$ cat config.mk
export PLATFORM = asap7
export DESIGN_NAME = and_gate
export DESIGN_NICKNAME = d
export VERILOG_FILES = /design/src/rtl/and_gate.sv
export SDC_FILE = /design/constraint.sdc
export NUM_CORES = 1
export LEC_CHECK = 0
export BUFFER_PORTS_ARGS = -buffer_cell BUFx3_ASAP7_75t_R
export CORE_AREA = 1 1 5.1 5.3
export CORNER = TC
export CTS_CLUSTER_SIZE = 14
export DETAILED_ROUTE_END_ITERATION = 8
export DIE_AREA = 0 0 6.1 6.3
export HOLD_SLACK_MARGIN = 6.0
export PLACE_DENSITY = 0.7
export SLEW_MARGIN = 30
export SYNTH_ARGS = -nofsm -noshare
export SYNTH_HDL_FRONTEND = slang
export SYNTH_SLANG_ARGS = --single-unit
$ cat constraint.sdc
# times in ps, capacitances in fF
create_clock -name clk -period 440 [get_ports clk]
set_input_delay 66 -clock clk [delete_from_list [all_inputs] [get_ports clk]]
set_output_delay 66 -clock clk [all_outputs]
set_load 5 [all_outputs]
$ cat src/rtl/and_gate.sv
// Bitwise AND with a zero-latency combinational result plus a clocked side:
// registered result, per-bit rising-edge pulse, all-high flag and saturating all-high cycle count.
module and_gate #(
  parameter int unsigned WIDTH = 1,
  parameter int unsigned CNT_W = 8
) (
  input  logic [WIDTH-1:0] a,
  input  logic [WIDTH-1:0] b,
  output logic [WIDTH-1:0] y,
  input  logic             clk,
  input  logic             rst,
  input  logic             en,
  output logic [WIDTH-1:0] y_q,
  output logic [WIDTH-1:0] y_rise,
  output logic             all_hi,
  output logic [CNT_W-1:0] hi_cnt
);

  localparam logic [CNT_W-1:0] CntMax = '1;

  logic [WIDTH-1:0] res_d, res_q;
  logic [WIDTH-1:0] rise_d, rise_q;
  logic             all_hi_d, all_hi_q;
  logic [CNT_W-1:0] cnt_d, cnt_q;

  // Structural path: must not depend on any clocked input so chained instances settle at once.
  assign y = a & b;

  // Next-state: hold when disabled, except the rise pulse which always drops.
  always_comb begin
    res_d    = res_q;
    rise_d   = '0;
    all_hi_d = all_hi_q;
    cnt_d    = cnt_q;
    if (en) begin
      res_d    = a & b;
      rise_d   = (a & b) & ~res_q;
      all_hi_d = &(a & b);
      if ((&(a & b)) && (cnt_q != CntMax)) begin
        cnt_d = cnt_q + CNT_W'(1);
      end
    end
  end

  always_ff @(posedge clk) begin
    if (rst) begin
      res_q    <= '0;
      rise_q   <= '0;
      all_hi_q <= 1'b0;
      cnt_q    <= '0;
    end else begin
      res_q    <= res_d;
      rise_q   <= rise_d;
      all_hi_q <= all_hi_d;
      cnt_q    <= cnt_d;
    end
  end

  assign y_q    = res_q;
  assign y_rise = rise_q;
  assign all_hi = all_hi_q;
  assign hi_cnt = cnt_q;

endmodule

=== Yosys cells after proc, flatten, opt, wreduce, memory -nomap -nowiden ===
Cells that the tools add are included.

* Add/subtract/negate cells: 1
* Multipliers: 0
* Div/mod/pow operators: 0
* Magnitude comparators: 0
* Eq/ne operators: 1
* Shifts and indexed selects: 0
* Multiplexer cells: 0
* Bitwise operators: 4
* Reduce and logical (&&, ||, !) cells: 3

{| class="wikitable"
|+ Operators by type and width
! kind !! number
|-
| $add A8 B1 Y8 const B || 1
|-
| $ne A8 B8 Y1 const B || 1
|-
| $and A1 B1 Y1 || 2
|-
| $not A1 Y1 || 2
|-
| $reduce_and A2 Y1 || 1
|-
| $reduce_or A2 Y1 || 1
|-
| $logic_and A1 B1 Y1 || 1
|}

* Bits in registers: 10
* Bits in latches: 0
* Bits in writable memories: 0
* Bits in read-only memories: 0
* Input port bits: 5
* Logic and storage cells: 12
* Memories: 0

=== Depth between registers and ports, before layout ===
Gate-level depths: netlist of run 1.

* Depth after elaboration: 3
* Depth in mapped cells: 5
* Mapped depth without buffers: 4

=== Worst setup path after synthesis of run 1 ===
Ideal clock, no wire load.

* Path type: flip-flop to flip-flop
* Start point: register cnt_q[4] (netlist: hi_cnt[4])
* End point: register cnt_q[6] (netlist: hi_cnt[6])
* Setup time: 20.2 ps
* Arrival time: 194.9 ps
* Data required time: 419.8 ps
* Setup slack: 224.9 ps
* Cell stages (with the launch flop): 5
* Path buffers: 0
* Clock period less this slack: 215.1 ps
* Path through: DFFHQNx1 > OR3x1 > OR5x1 > NAND2x1 > AND3x2

* Word-level cells in the longest chain between the ends: 3
* Elaborated cells between the ends (all ways): 4
* Those cells by class: 1 x add/sub; 1 x eq/ne; 2 x reduce/logical

{| class="wikitable"
|+ RTL lines
! item !! line !! RTL
|-
| from (decl) || 24 || <nowiki>logic [CNT_W-1:0] cnt_d, cnt_q;</nowiki>
|-
| from (signal assigned) || 55 || <nowiki>cnt_q <= cnt_d;</nowiki>
|-
| branches (longest 3 deep; another with $add A8 B1 Y8) || -- ||
|}

Several ways; the timed one is not identified.
A chain may end at the register's enable or synchronous reset.

=== Final worst setup path of run 1 ===
* Start point: register cnt_q[1] (netlist: hi_cnt[1])
* End point: output port hi_cnt[1]

{| class="wikitable"
|+ RTL lines
! item !! line !! RTL
|-
| to (decl) || 16 || <nowiki>output logic [CNT_W-1:0] hi_cnt</nowiki>
|}

No word-level cell between the ends.

==> metrics.yaml, run 1 <==
die_h_um: 6.30
synthTopCellsByCount: "INVx1 (11), DFFHQNx1 (10), NOR2x1 (4)"
cts_sinks: 10
n_antenna_cell: 0
drc: 0
grt_use_total: 0.0443
fp-row-count: 15
crit_fanout: 5
intPower_mw: 0.0366
cts_root_buffer: "BUFx2"
gp_congestion: 0.478
postRouteAntennaNets: 0
tns_ps: 0
dieArea_um2: 38.4
path_clk_slew_ps: 18
yosysMostFrequentCell: "INVx1"
syn_nets: 61
max_cap_viol_count: 0
status: "finished clean"
nets: 80
seq_area_um2: 2.92
required_ps: 374
cts_buffers: 3
seq_area_frac_synth: 0.408
synth_top_area_share: 0.408
wire_per_inst_um: 1.15
gr-total-overflow: 0
htree_levels: 1
die-width_um: 6.10
fin_ws_ps: 218
min_from: "rst"
end_kind: "output pin"
power_leakage_nw: 8.82
crit_start: "hi_cnt[1]"
cts.repair.resized: 0
hold_end: "hi_cnt[7]"
pin_count: 17
synth.ff_latch_count: 10
reg2reg_depth: 4
rsz0062_at_grt: "no"
worst_r2r_endpoint: "hi_cnt[6]"
synth.area.top_cells: "DFFHQNx1 (41%), INVx1 (6.7%), AOI21x1 (4.9%), NOR2x1 (4.9%), OA21x2 (4.3%)"
pre_cts_ws_ps: 214
fmax_ghz: 4.51
r2r_start: "hi_cnt[4]"
yosys_warnings: 1
min_path_type: "in -> reg"
p_sw_frac: 0.240
max_slew_margin: 0.851
first_pass_iters: 2
hold_buffers: 0
synth_largest_area_cell: "DFFHQNx1"
hold_viol_final: 0
power_frac_comb: 0.107
synthCells: 56
io_buffers: 16
synth-main-ff-cell: "DFFHQNx1"
fin_total_pwr_mw: 0.0482
tritoncts: "built"
crit_type: "reg -> out"
clkPwrFrac: 0.319
fillCellCount: 99
seqPwrFrac: 0.574
tightest_slew_ps: 47.6
slew_violations: 0
grt_max_degree: 8
switching_power_mw: 0.0116
final.period_utilization: 0.504
drive_gt1_frac: 0.397
cts_setup_buffers: 0
vias: 530
start_util: 0.436
start_kind: "flip-flop"
multi_input_area_um2: 3.53
vias_per_cell: 5.15
dp_hpwl_um: 97.7
fp.coreArea_um2: 16.4
synthDistinctLibCells: 20
whs_path_depth: 2
r2r_slack_ps: 220
crit_arrival_ps: 156
drt_iter0_drc: 4
synthArstFlopShare: 0
ir_worst_vdd_v: 0.00125
finalSetupViolations: 0
fin_skew_ps: 2.34
syn_to_final_growth_pct: 31.8
post-route-util: 0.574
syn_area_um2: 7.14
grt_pass1_wl_um: 203
p_per_area_nw_per_um2: 5120
grt_pass1_vias: 508
avgSynthCellArea_um2: 0.128
cts_max_path_buffers: 2
clock_latency_ps: 39
drt_wl_total_um: 118
period_minus_slack_ps: 222
-- cell usage in the layout (no fill, tap or decap), drive strengths merged --
master,count
AND2,2
AND3,5
AND5,1
AO21,2
AOI21,3
AOI211,1
BUF,19
DFFHQN,10
INV,11
NAND2,3
NAND3,1
NOR2,4
OA21,3
OA211,2
OR3,3
OR5,2
XNOR2,1
-- worst max path at each step --
stage	end
after floorplan	hi_cnt[6]
after global placement	hi_cnt[3]
after detailed placement	hi_cnt[3]
after CTS	hi_cnt[2]
after global routing	hi_cnt[1]
final	hi_cnt[1]
-- metal layers --
layer  wire [um]  track usage  up-vias
M1             -            -      221
M2            38       0.0764      262
M3            58       0.0773       31
M4            15       0.0447       16
M5             5       0.0239        0
M6             0            0        0
M7             0            0        -
-- registers in the layout (all words and copies together) (netlist names) --
signal,cells
hi_cnt,8
y_q,1
y_rise,1
-- kinds of logic (layout without fill, tap and decap cells) --
group,after synthesis,in the layout,share of synthesized area
and+or+nand+nor,21,21,0.298
DFF,10,10,0.408
xor gates and xnor gates,1,1,0.0224
AOI/OAI and AO/OA,11,11,0.173
buffers and inverters,13,30,0.0980
-- power groups by stage --
stage | Clock [mW] | Combinational [mW] | Sequential, mW
final | 0.0154 | 0.00515 | 0.0277
after global placement | 0 | 0.00515 | 0.0286
after detailed placement | 0 | 0.00519 | 0.0286
after floorplan | 0 | 0.00276 | 0.0286
after global routing | 0.0167 | 0.00537 | 0.0276
after CTS | 0.0156 | 0.00520 | 0.0277
-- layout make-up --
type,instances,area share
multi-input combinational,33,0.375
timing repair buffer,16,0.149
clock buffer,3,0.0232
sequential,10,0.310
tap,30,0.0929
inverter,11,0.0511
-- critical path: stages (launching register included) --
cell and delay [ps]:
DFFHQNx1 67, INVx1 22, BUFx3 27
-- per-stage QoR --
| stage | std cells | cell area (um2) | hold slack, ps |
|---|---|---|---|
| CTS | 103 | 9.42 | 37.0 |
| global placement | 100 | 9.20 | 56.7 |
| global route | 103 | 9.42 | 35.6 |
| detailed placement | 100 | 9.20 | 59.3 |
| floorplan | 56 | 7.14 | 54.0 |
| finish | 103 | 9.42 | 37.3 |
No activity file was read; power rests on OpenSTA's default activity.
==> run 2, diff against run 1 <==
--- a/config.mk
+++ b/config.mk
@@ -5,14 +5,15 @@
 export SDC_FILE = /design/constraint.sdc
 export NUM_CORES = 1
 export LEC_CHECK = 0
+export ABC_AREA = 1
 export BUFFER_PORTS_ARGS = -buffer_cell BUFx3_ASAP7_75t_R
-export CORE_AREA = 1 1 5.1 5.3
+export CORE_MARGIN = 1
+export CORE_UTILIZATION = 47
 export CORNER = TC
 export CTS_CLUSTER_SIZE = 14
 export DETAILED_ROUTE_END_ITERATION = 8
-export DIE_AREA = 0 0 6.1 6.3
 export HOLD_SLACK_MARGIN = 6.0
-export PLACE_DENSITY = 0.7
+export PLACE_DENSITY = 0.75
 export SLEW_MARGIN = 30
 export SYNTH_ARGS = -nofsm -noshare
 export SYNTH_HDL_FRONTEND = slang
==> constraint.sdc (replaced) <==
# times in ps, capacitances in fF
create_clock -name clk -period 189 [get_ports clk]
set_input_delay 28.35 -clock clk [delete_from_list [all_inputs] [get_ports clk]]
set_output_delay 28.35 -clock clk [all_outputs]
set_load 5 [all_outputs]
==> run 2 against run 1 <==
  * The run now ends with negative setup slack unresolved
  * First-iteration DRC count up 50%
  * Area after synthesis up 24%
  * Via count up 46%
  * Critical endpoint is now hi_cnt[4]
  * Synthesized cell count up 30%
  * Largest cell class unchanged
  * Critical path type is now reg -> reg
  * Core utilization up 28 points
  * Count of clock-buffer cells in the layout up 1
  * Final area up 56%
  * Flip-flop and latch count unchanged
==> metrics.yaml, run 2 <==
fp-row-count: 15  # unchanged
end_kind: "flip-flop"  # was output pin
drt_wl_total_um: 190  # was 118 um
wire_per_inst_um: 1.27  # was 1.15 um
slew_violations: 0  # unchanged
final.period_utilization: 1.05
seq_area_frac_synth: 0.330  # was 0.408
gp_congestion: 0.494  # was 0.478
synth_largest_area_cell: "DFFHQNx1"  # unchanged
violations: "negative setup slack"
crit_type: "reg -> reg"  # was reg -> out
syn_nets: 78  # was 61
cts_buffers: 3  # unchanged
crit_path_cell_trace: "BUFx3 -> NOR2x2 -> NAND2x2 -> BUFx4f -> XOR2x2 -> NAND2x1 -> AOI21x1"  # was INVx1 -> BUFx3
hold_viol_final: 0  # unchanged
syn_to_final_growth_pct: 66.2  # was 31.8%
vias: 773  # was 530
start_kind: "flip-flop"  # unchanged
largest_reg_flops: 8  # unchanged
m2_usage: 0.115  # was 0.0764
slowest_stage: "DFFHQNx1"  # unchanged
rsz0062_at_grt: "yes"  # was no
crit_arrival_ps: 227  # was 156 ps
max_slew_margin: 0.876  # was 0.851
synth.ff_latch_count: 10  # unchanged
tritoncts: "built"  # unchanged
pre_cts_ws_ps: -4.84  # was 214 ps
period_minus_slack_ps: 199
nets: 126  # was 80
die_h_um: 6.34  # was 6.30 um
fmax_ghz: 5.02
cts_max_path_buffers: 2  # unchanged
crit_fanout: 4  # was 5
syn_area_um2: 8.84  # was 7.14 um2
grt.busiest_layer: "M3"  # unchanged
dp_hpwl_um: 132  # was 97.7 um
gr-total-overflow: 0  # unchanged
postRouteAntennaNets: 0  # unchanged
dp_cells: 133  # was 100
finalSetupViolations: 10  # was 0
synth-main-ff-cell: "DFFHQNx1"  # unchanged
start_util: 0.511  # was 0.436
avgSynthCellArea_um2: 0.121  # was 0.128 um2
synthDistinctLibCells: 18  # was 20
drc: 0  # unchanged
path_clk_slew_ps: 22  # was 18 ps
p_per_area_nw_per_um2: 8940  # was 5120 nW/um2
dr_wl_m4_um: 15  # unchanged
grt_pass1_wl_um: 303  # was 203 um
min_path_type: "in -> reg"  # unchanged
fp.coreArea_um2: 17.3  # was 16.4 um2
final_cells: 150  # was 103
synthTopCellsByCount: "INVx1 (13), DFFHQNx1 (10), NAND2x1 (9)"  # was INVx1 (11), DFFHQNx1 (10), NOR2x1 (4)
crit_family: "flip-flops"  # unchanged
required_ps: 217  # was 374 ps
grtUsagem3: 0.125  # was 0.0773
cts_root_buffer: "BUFx2"  # unchanged
post-route-util: 0.850  # was 0.574
layout_common_cells: "BUFx3 (35), DFFHQNx1 (10), NAND2x1 (9), BUFx6f (9), NOR2x2 (7)"  # was BUFx3 (16), INVx1 (11), DFFHQNx1 (10), NOR2x1 (4)
fin_ws_ps: -10.1  # was 218 ps
wl_m3_um: 99  # was 58 um
dieArea_um2: 40.1  # was 38.4 um2
fin_skew_ps: 2.47  # was 2.34 ps
tightest_slew_ps: 39.8  # was 47.6 ps
grt_pass1_vias: 756  # was 508
die-width_um: 6.34  # was 6.10 um
synth.area.top_cells: "DFFHQNx1 (33%), NAND2x1 (8.9%), NOR2x2 (8.3%), AOI21x1 (7.9%), NOR2x1 (6.9%)"  # was DFFHQNx1 (41%), INVx1 (6.7%), AOI21x1 (4.9%), NOR2x1 (4.9%), OA21x2 (4.3%)
ir_worst_vdd_v: 0.00365  # was 0.00125 V
vias_per_cell: 5.15  # about the same
max_cap_viol_count: 0  # unchanged
status: "finished with violations"  # was finished clean
first_pass_iters: 2  # unchanged
synthArstFlopShare: 0  # unchanged
yosys_warnings: 1  # unchanged
wirelength_m2_um: 71  # was 38 um
crit_buf_inv: 2  # unchanged
power_leakage_nw: 18.3  # was 8.82 nW
yosysMostFrequentCell: "INVx1"  # unchanged
io_buffers: 16  # unchanged
grt_use_total: 0.0603  # was 0.0443
cts_sinks: 10  # unchanged
synthCells: 73  # was 56
critPathMaxStageDelay_ps: 56  # was 67 ps
pin_count: 17  # unchanged
grt_max_degree: 8  # unchanged
synth_top_area_share: 0.330  # was 0.408
n_antenna_cell: 0  # unchanged
holdWs_ps: 3.50  # was 37.3 ps
m4_usage: 0.0289  # was 0.0447
drt_iter0_drc: 6  # was 4
final_common_cell: "BUFx3"  # unchanged
drive_gt1_frac: 0.592  # was 0.397
clock_latency_ps: 40  # was 39 ps
htree_levels: 1  # unchanged
[run 2: cell type report]
cell class / instances / area (um2)
Tap cell: 30 / 0.875
Multi-Input combinational cell: 47 / 5.23
Timing Repair Buffer: 45 / 4.49
Fill cell: 72 / 2.60
Sequential cell: 10 / 2.92
Clock buffer: 4 / 0.335
Inverter: 14 / 0.831
[run 2: repair_timing]
| item | in CTS | in global routing |
|---|---|---|
| setup buffers | 9 | 4 |
| resized for setup | 17 | 12 |
| cloned | 0 | 0 |
| hold endpoints to repair | 5 | 5 |
| setup endpoints to repair | 10 | 14 |
| pin swaps | 3 | 1 |
[run 2: logic make-up (layout without fill, tap and decap cells)]
family          Yosys count  in the layout  synth area share
simple gates             31             31             0.365
xor+xnor                  2              2            0.0363
flops                    10             10             0.330
compound gates           14             14             0.178
buf+inv                  16             63            0.0908
[run 2: path summary, 6_finish.rpt]
kind / start / endpoint / slack, ps / cells after the start
max: hi_cnt[2] / hi_cnt[4] / -10 / 7
min: rst / hi_cnt[2] / 3 / 2
max reg2reg: hi_cnt[2] / hi_cnt[4] / -10 / 7
min reg2reg: y_q / y_rise / 61 / 1
[run 2: metrics by stage]
| step | area, um2 | total power [mW] | TNS, ps |
|---|---|---|---|
| detailed placement | 12.4 | 0.0832 | -19.1 |
| finish | 14.7 | 0.131 | -52.5 |
| CTS | 14.0 | 0.131 | -53.0 |
| global route | 14.7 | 0.135 | -124 |
| global placement | 12.4 | 0.0831 | -4.74 |
| floorplan | 8.85 | 0.0767 | -308 |
[run 2: worst reg2reg max path, stage by stage, from the launching register on]
cell,delay [ps]
DFFHQNx1,56
BUFx3,24
NOR2x2,14
NAND2x2,13
BUFx4f,23
XOR2x2,35
NAND2x1,10
AOI21x1,12
[run 2: routing by layer]
metal	vias to the layer above	part of all wire
M1	318	-
M2	408	0.37
M3	38	0.52
M4	9	0.079
M5	0	0.016
M6	0	0
M7	-	0
[run 2: power by group]
| part | leakage [nW] | internal (mW) | switching, mW |
|---|---|---|---|
| registers | 2.20 | 0.0634 | 0.000745 |
| clock network | 0.341 | 0.0259 | 0.0232 |
| logic | 15.8 | 0.00809 | 0.00995 |
==> run 3, diff against run 2 <==
--- a/config.mk
+++ b/config.mk
@@ -5,15 +5,14 @@
 export SDC_FILE = /design/constraint.sdc
 export NUM_CORES = 1
 export LEC_CHECK = 0
-export ABC_AREA = 1
 export BUFFER_PORTS_ARGS = -buffer_cell BUFx3_ASAP7_75t_R
 export CORE_MARGIN = 1
-export CORE_UTILIZATION = 47
+export CORE_UTILIZATION = 44
 export CORNER = TC
 export CTS_CLUSTER_SIZE = 14
 export DETAILED_ROUTE_END_ITERATION = 8
 export HOLD_SLACK_MARGIN = 6.0
-export PLACE_DENSITY = 0.75
+export PLACE_DENSITY = 0.73
 export SLEW_MARGIN = 30
 export SYNTH_ARGS = -nofsm -noshare
 export SYNTH_HDL_FRONTEND = slang
==> run 3 against run 2 <==
  * Clock power fell by 29%
  * Count of clock-buffer cells in the layout fell by 1
  * Register-to-register slack improved by 3 ps
  * Core utilization fell by 8.0 points
  * Largest power group unchanged
  * Flip-flop and latch count did not move
  * Non-clock buffer count fell by 8
  * The run still ends with negative setup slack unresolved
  * Via count fell by 18%
  * Final area fell by 21%
  * Total power fell by 12%
  * Largest cell class unchanged
  * Sequential share of layout area rose by 5.2 points
==> metrics.yaml, run 3 (synthesis results as in run 1) <==
end_kind: "flip-flop"  # unchanged
cts_root_buffer: "BUFx2"  # unchanged
final.period_utilization: 1.03  # was 1.05
grt_pass1_wl_um: 255  # was 303 um
clock_latency_ps: 38  # was 40 ps
drt_wl_total_um: 148  # was 190 um
tns_ps: -20.8  # was -52.5 ps
ir_worst_vdd_v: 0.00383  # was 0.00365 V
max_cap_viol_count: 0  # unchanged
n_antenna_cell: 0  # unchanged
postRouteAntennaNets: 0  # unchanged
gp_congestion: 0.500  # was 0.494
fmax_ghz: 5.11  # was 5.02 GHz
dieArea_um2: 36.3  # was 40.1 um2
grt_max_degree: 8  # unchanged
gr-total-overflow: 0  # unchanged
die-width_um: 6.03  # was 6.34 um
seqPwrFrac: 0.557  # was 0.489
cts_sinks: 10  # unchanged
power_leakage_nw: 13.8  # was 18.3 nW
fp.coreArea_um2: 15.1  # was 17.3 um2
slowest_stage: "DFFHQNx1"  # unchanged
r2r_slack_ps: -7  # was -10 ps
io_buffers: 16  # unchanged
drt_iter0_drc: 28  # was 6
switching_power_mw: 0.0273  # was 0.0339 mW
period_minus_slack_ps: 196  # was 199 ps
drc: 0  # unchanged
htree_levels: 1  # unchanged
critPathMaxStageDelay_ps: 54  # was 56 ps
tightest_slew_ps: 47.4  # was 39.8 ps
vias_per_cell: 5.19  # was 5.15
cts_buffers: 3  # unchanged
hold_viol_final: 0  # unchanged
slew_violations: 0  # unchanged
cts_max_path_buffers: 2  # unchanged
fin_ws_ps: -6.59  # was -10.1 ps
min_path_type: "in -> reg"  # unchanged
p_per_area_nw_per_um2: 9960  # was 8940 nW/um2
nets: 101  # was 126
start_kind: "flip-flop"  # unchanged
worst_r2r_endpoint: "hi_cnt[6]"  # was hi_cnt[4]
fin_skew_ps: 1.96  # was 2.47 ps
wire_per_inst_um: 1.21  # was 1.27 um
start_util: 0.473  # was 0.511
crit_fanout: 3  # was 4
drive_gt1_frac: 0.596  # was 0.592
hold_end: "hi_cnt[7]"  # was hi_cnt[2]
crit_arrival_ps: 222  # was 227 ps
largest_reg_flops: 8  # unchanged
r2r_start: "hi_cnt[4]"  # was hi_cnt[2]
status: "finished with violations"  # unchanged
dr_wl_m4_um: 12  # was 15 um
fp-row-count: 14  # was 15
power_frac_comb: 0.139  # was 0.138
pre_cts_ws_ps: -18.4  # was -4.84 ps
syn_to_final_growth_pct: 62.7  # was 66.2%
layout_common_cells: "BUFx3 (31), DFFHQNx1 (10), INVx1 (6), BUFx2 (4), BUFx6f (4)"  # was BUFx3 (35), DFFHQNx1 (10), NAND2x1 (9), BUFx6f (9), NOR2x2 (7)
grt_use_total: 0.0571  # was 0.0603
holdWs_ps: 16.6  # was 3.50 ps
rsz0062_at_grt: "yes"  # unchanged
dp_hpwl_um: 113  # was 132 um
crit_path_cell_trace: "OR3x1 -> OR5x1 -> NAND2x1 -> AND3x2"  # was BUFx3 -> NOR2x2 -> NAND2x2 -> BUFx4f -> XOR2x2 -> NAND2x1 -> AOI21x1
clkPwrFrac: 0.303  # was 0.374
wirelength_m2_um: 57  # was 71 um
whs_path_depth: 3  # was 2
finalSetupViolations: 6  # was 10
path_clk_slew_ps: 17  # was 22 ps
grt_pass1_vias: 619  # was 756
required_ps: 216  # was 217 ps
reg2reg_depth: 4  # was 7
wl_m3_um: 66  # was 99 um
tritoncts: "built"  # unchanged
intPower_mw: 0.0884  # was 0.0974 mW
max_slew_margin: 0.852  # was 0.876
final_common_cell: "BUFx3"  # unchanged
min_from: "rst"  # unchanged
die_h_um: 6.03  # was 6.34 um
crit_type: "reg -> reg"  # unchanged
p_sw_frac: 0.236  # was 0.258
first_pass_iters: 3  # was 2
violations: "negative setup slack"  # unchanged
pin_count: 17  # unchanged
vias: 633  # was 773
post-route-util: 0.769  # was 0.850
-- run 3: critical path: cells and delay by family, from the launching register on --
kind / cells / cell delay, ps
DFF: 1 / 54
and+or+nand+nor: 4 / 130
-- run 3: power by group through the flow --
stage	Clock [mW]	Combinational (mW)	Sequential, mW
final	0.0351	0.0161	0.0645
after global routing	0.0379	0.0167	0.0643
after CTS	0.0355	0.0151	0.0645
after detailed placement	0	0.0142	0.0667
after global placement	0	0.0141	0.0667
after floorplan	0	0.00644	0.0667
-- run 3: worst max-delay path by stage --
stage | slack (ps) | endpoint | cells after the start | from
4_1_cts | -7 | hi_cnt[6] | 4 | hi_cnt[4]
2_1_floorplan | -26 | hi_cnt[6] | 4 | hi_cnt[4]
6_report | -7 | hi_cnt[6] | 4 | hi_cnt[4]
5_1_grt | -11 | hi_cnt[3] | 4 | hi_cnt[7]
3_3_place_gp | -14 | hi_cnt[6] | 4 | hi_cnt[3]
3_5_place_dp | -18 | hi_cnt[6] | 4 | hi_cnt[2]
-- run 3: metrics by stage --
stage          area [um2]  total power [mW]  cells
3_5_place_dp         10.4            0.0809    111
5_1_grt              11.6             0.119    122
4_1_cts              11.2             0.115    120
2_1_floorplan        7.16            0.0731     56
3_3_place_gp         10.4            0.0808    111
6_report             11.6             0.116    122
-- run 3: timing repair --
action,CTS,global route
pin swaps,9,5
gates resized for setup,7,8
hold buffers,1,0
endpoints found under the hold margin,2,0
setup endpoints to repair,8,9
setup buffers,5,2
-- run 3: final cells by class --
cell class / count / area, um2
clock buffers: 3 / 0.219
multi-input cells: 33 / 3.59
inverters: 11 / 0.598
flip-flops and latches: 10 / 2.92
fillers: 79 / 3.48
repair buffers: 37 / 3.48
well taps: 28 / 0.816
-- run 3: layer usage --
metal | share of wire | global-route usage | vias up
M7 | 0 | 0 | -
M4 | 0.081 | 0.0274 | 16
M3 | 0.45 | 0.101 | 35
M5 | 0.074 | 0.0368 | 0
M1 | - | - | 263
M6 | 0 | 0 | 0
M2 | 0.39 | 0.117 | 319
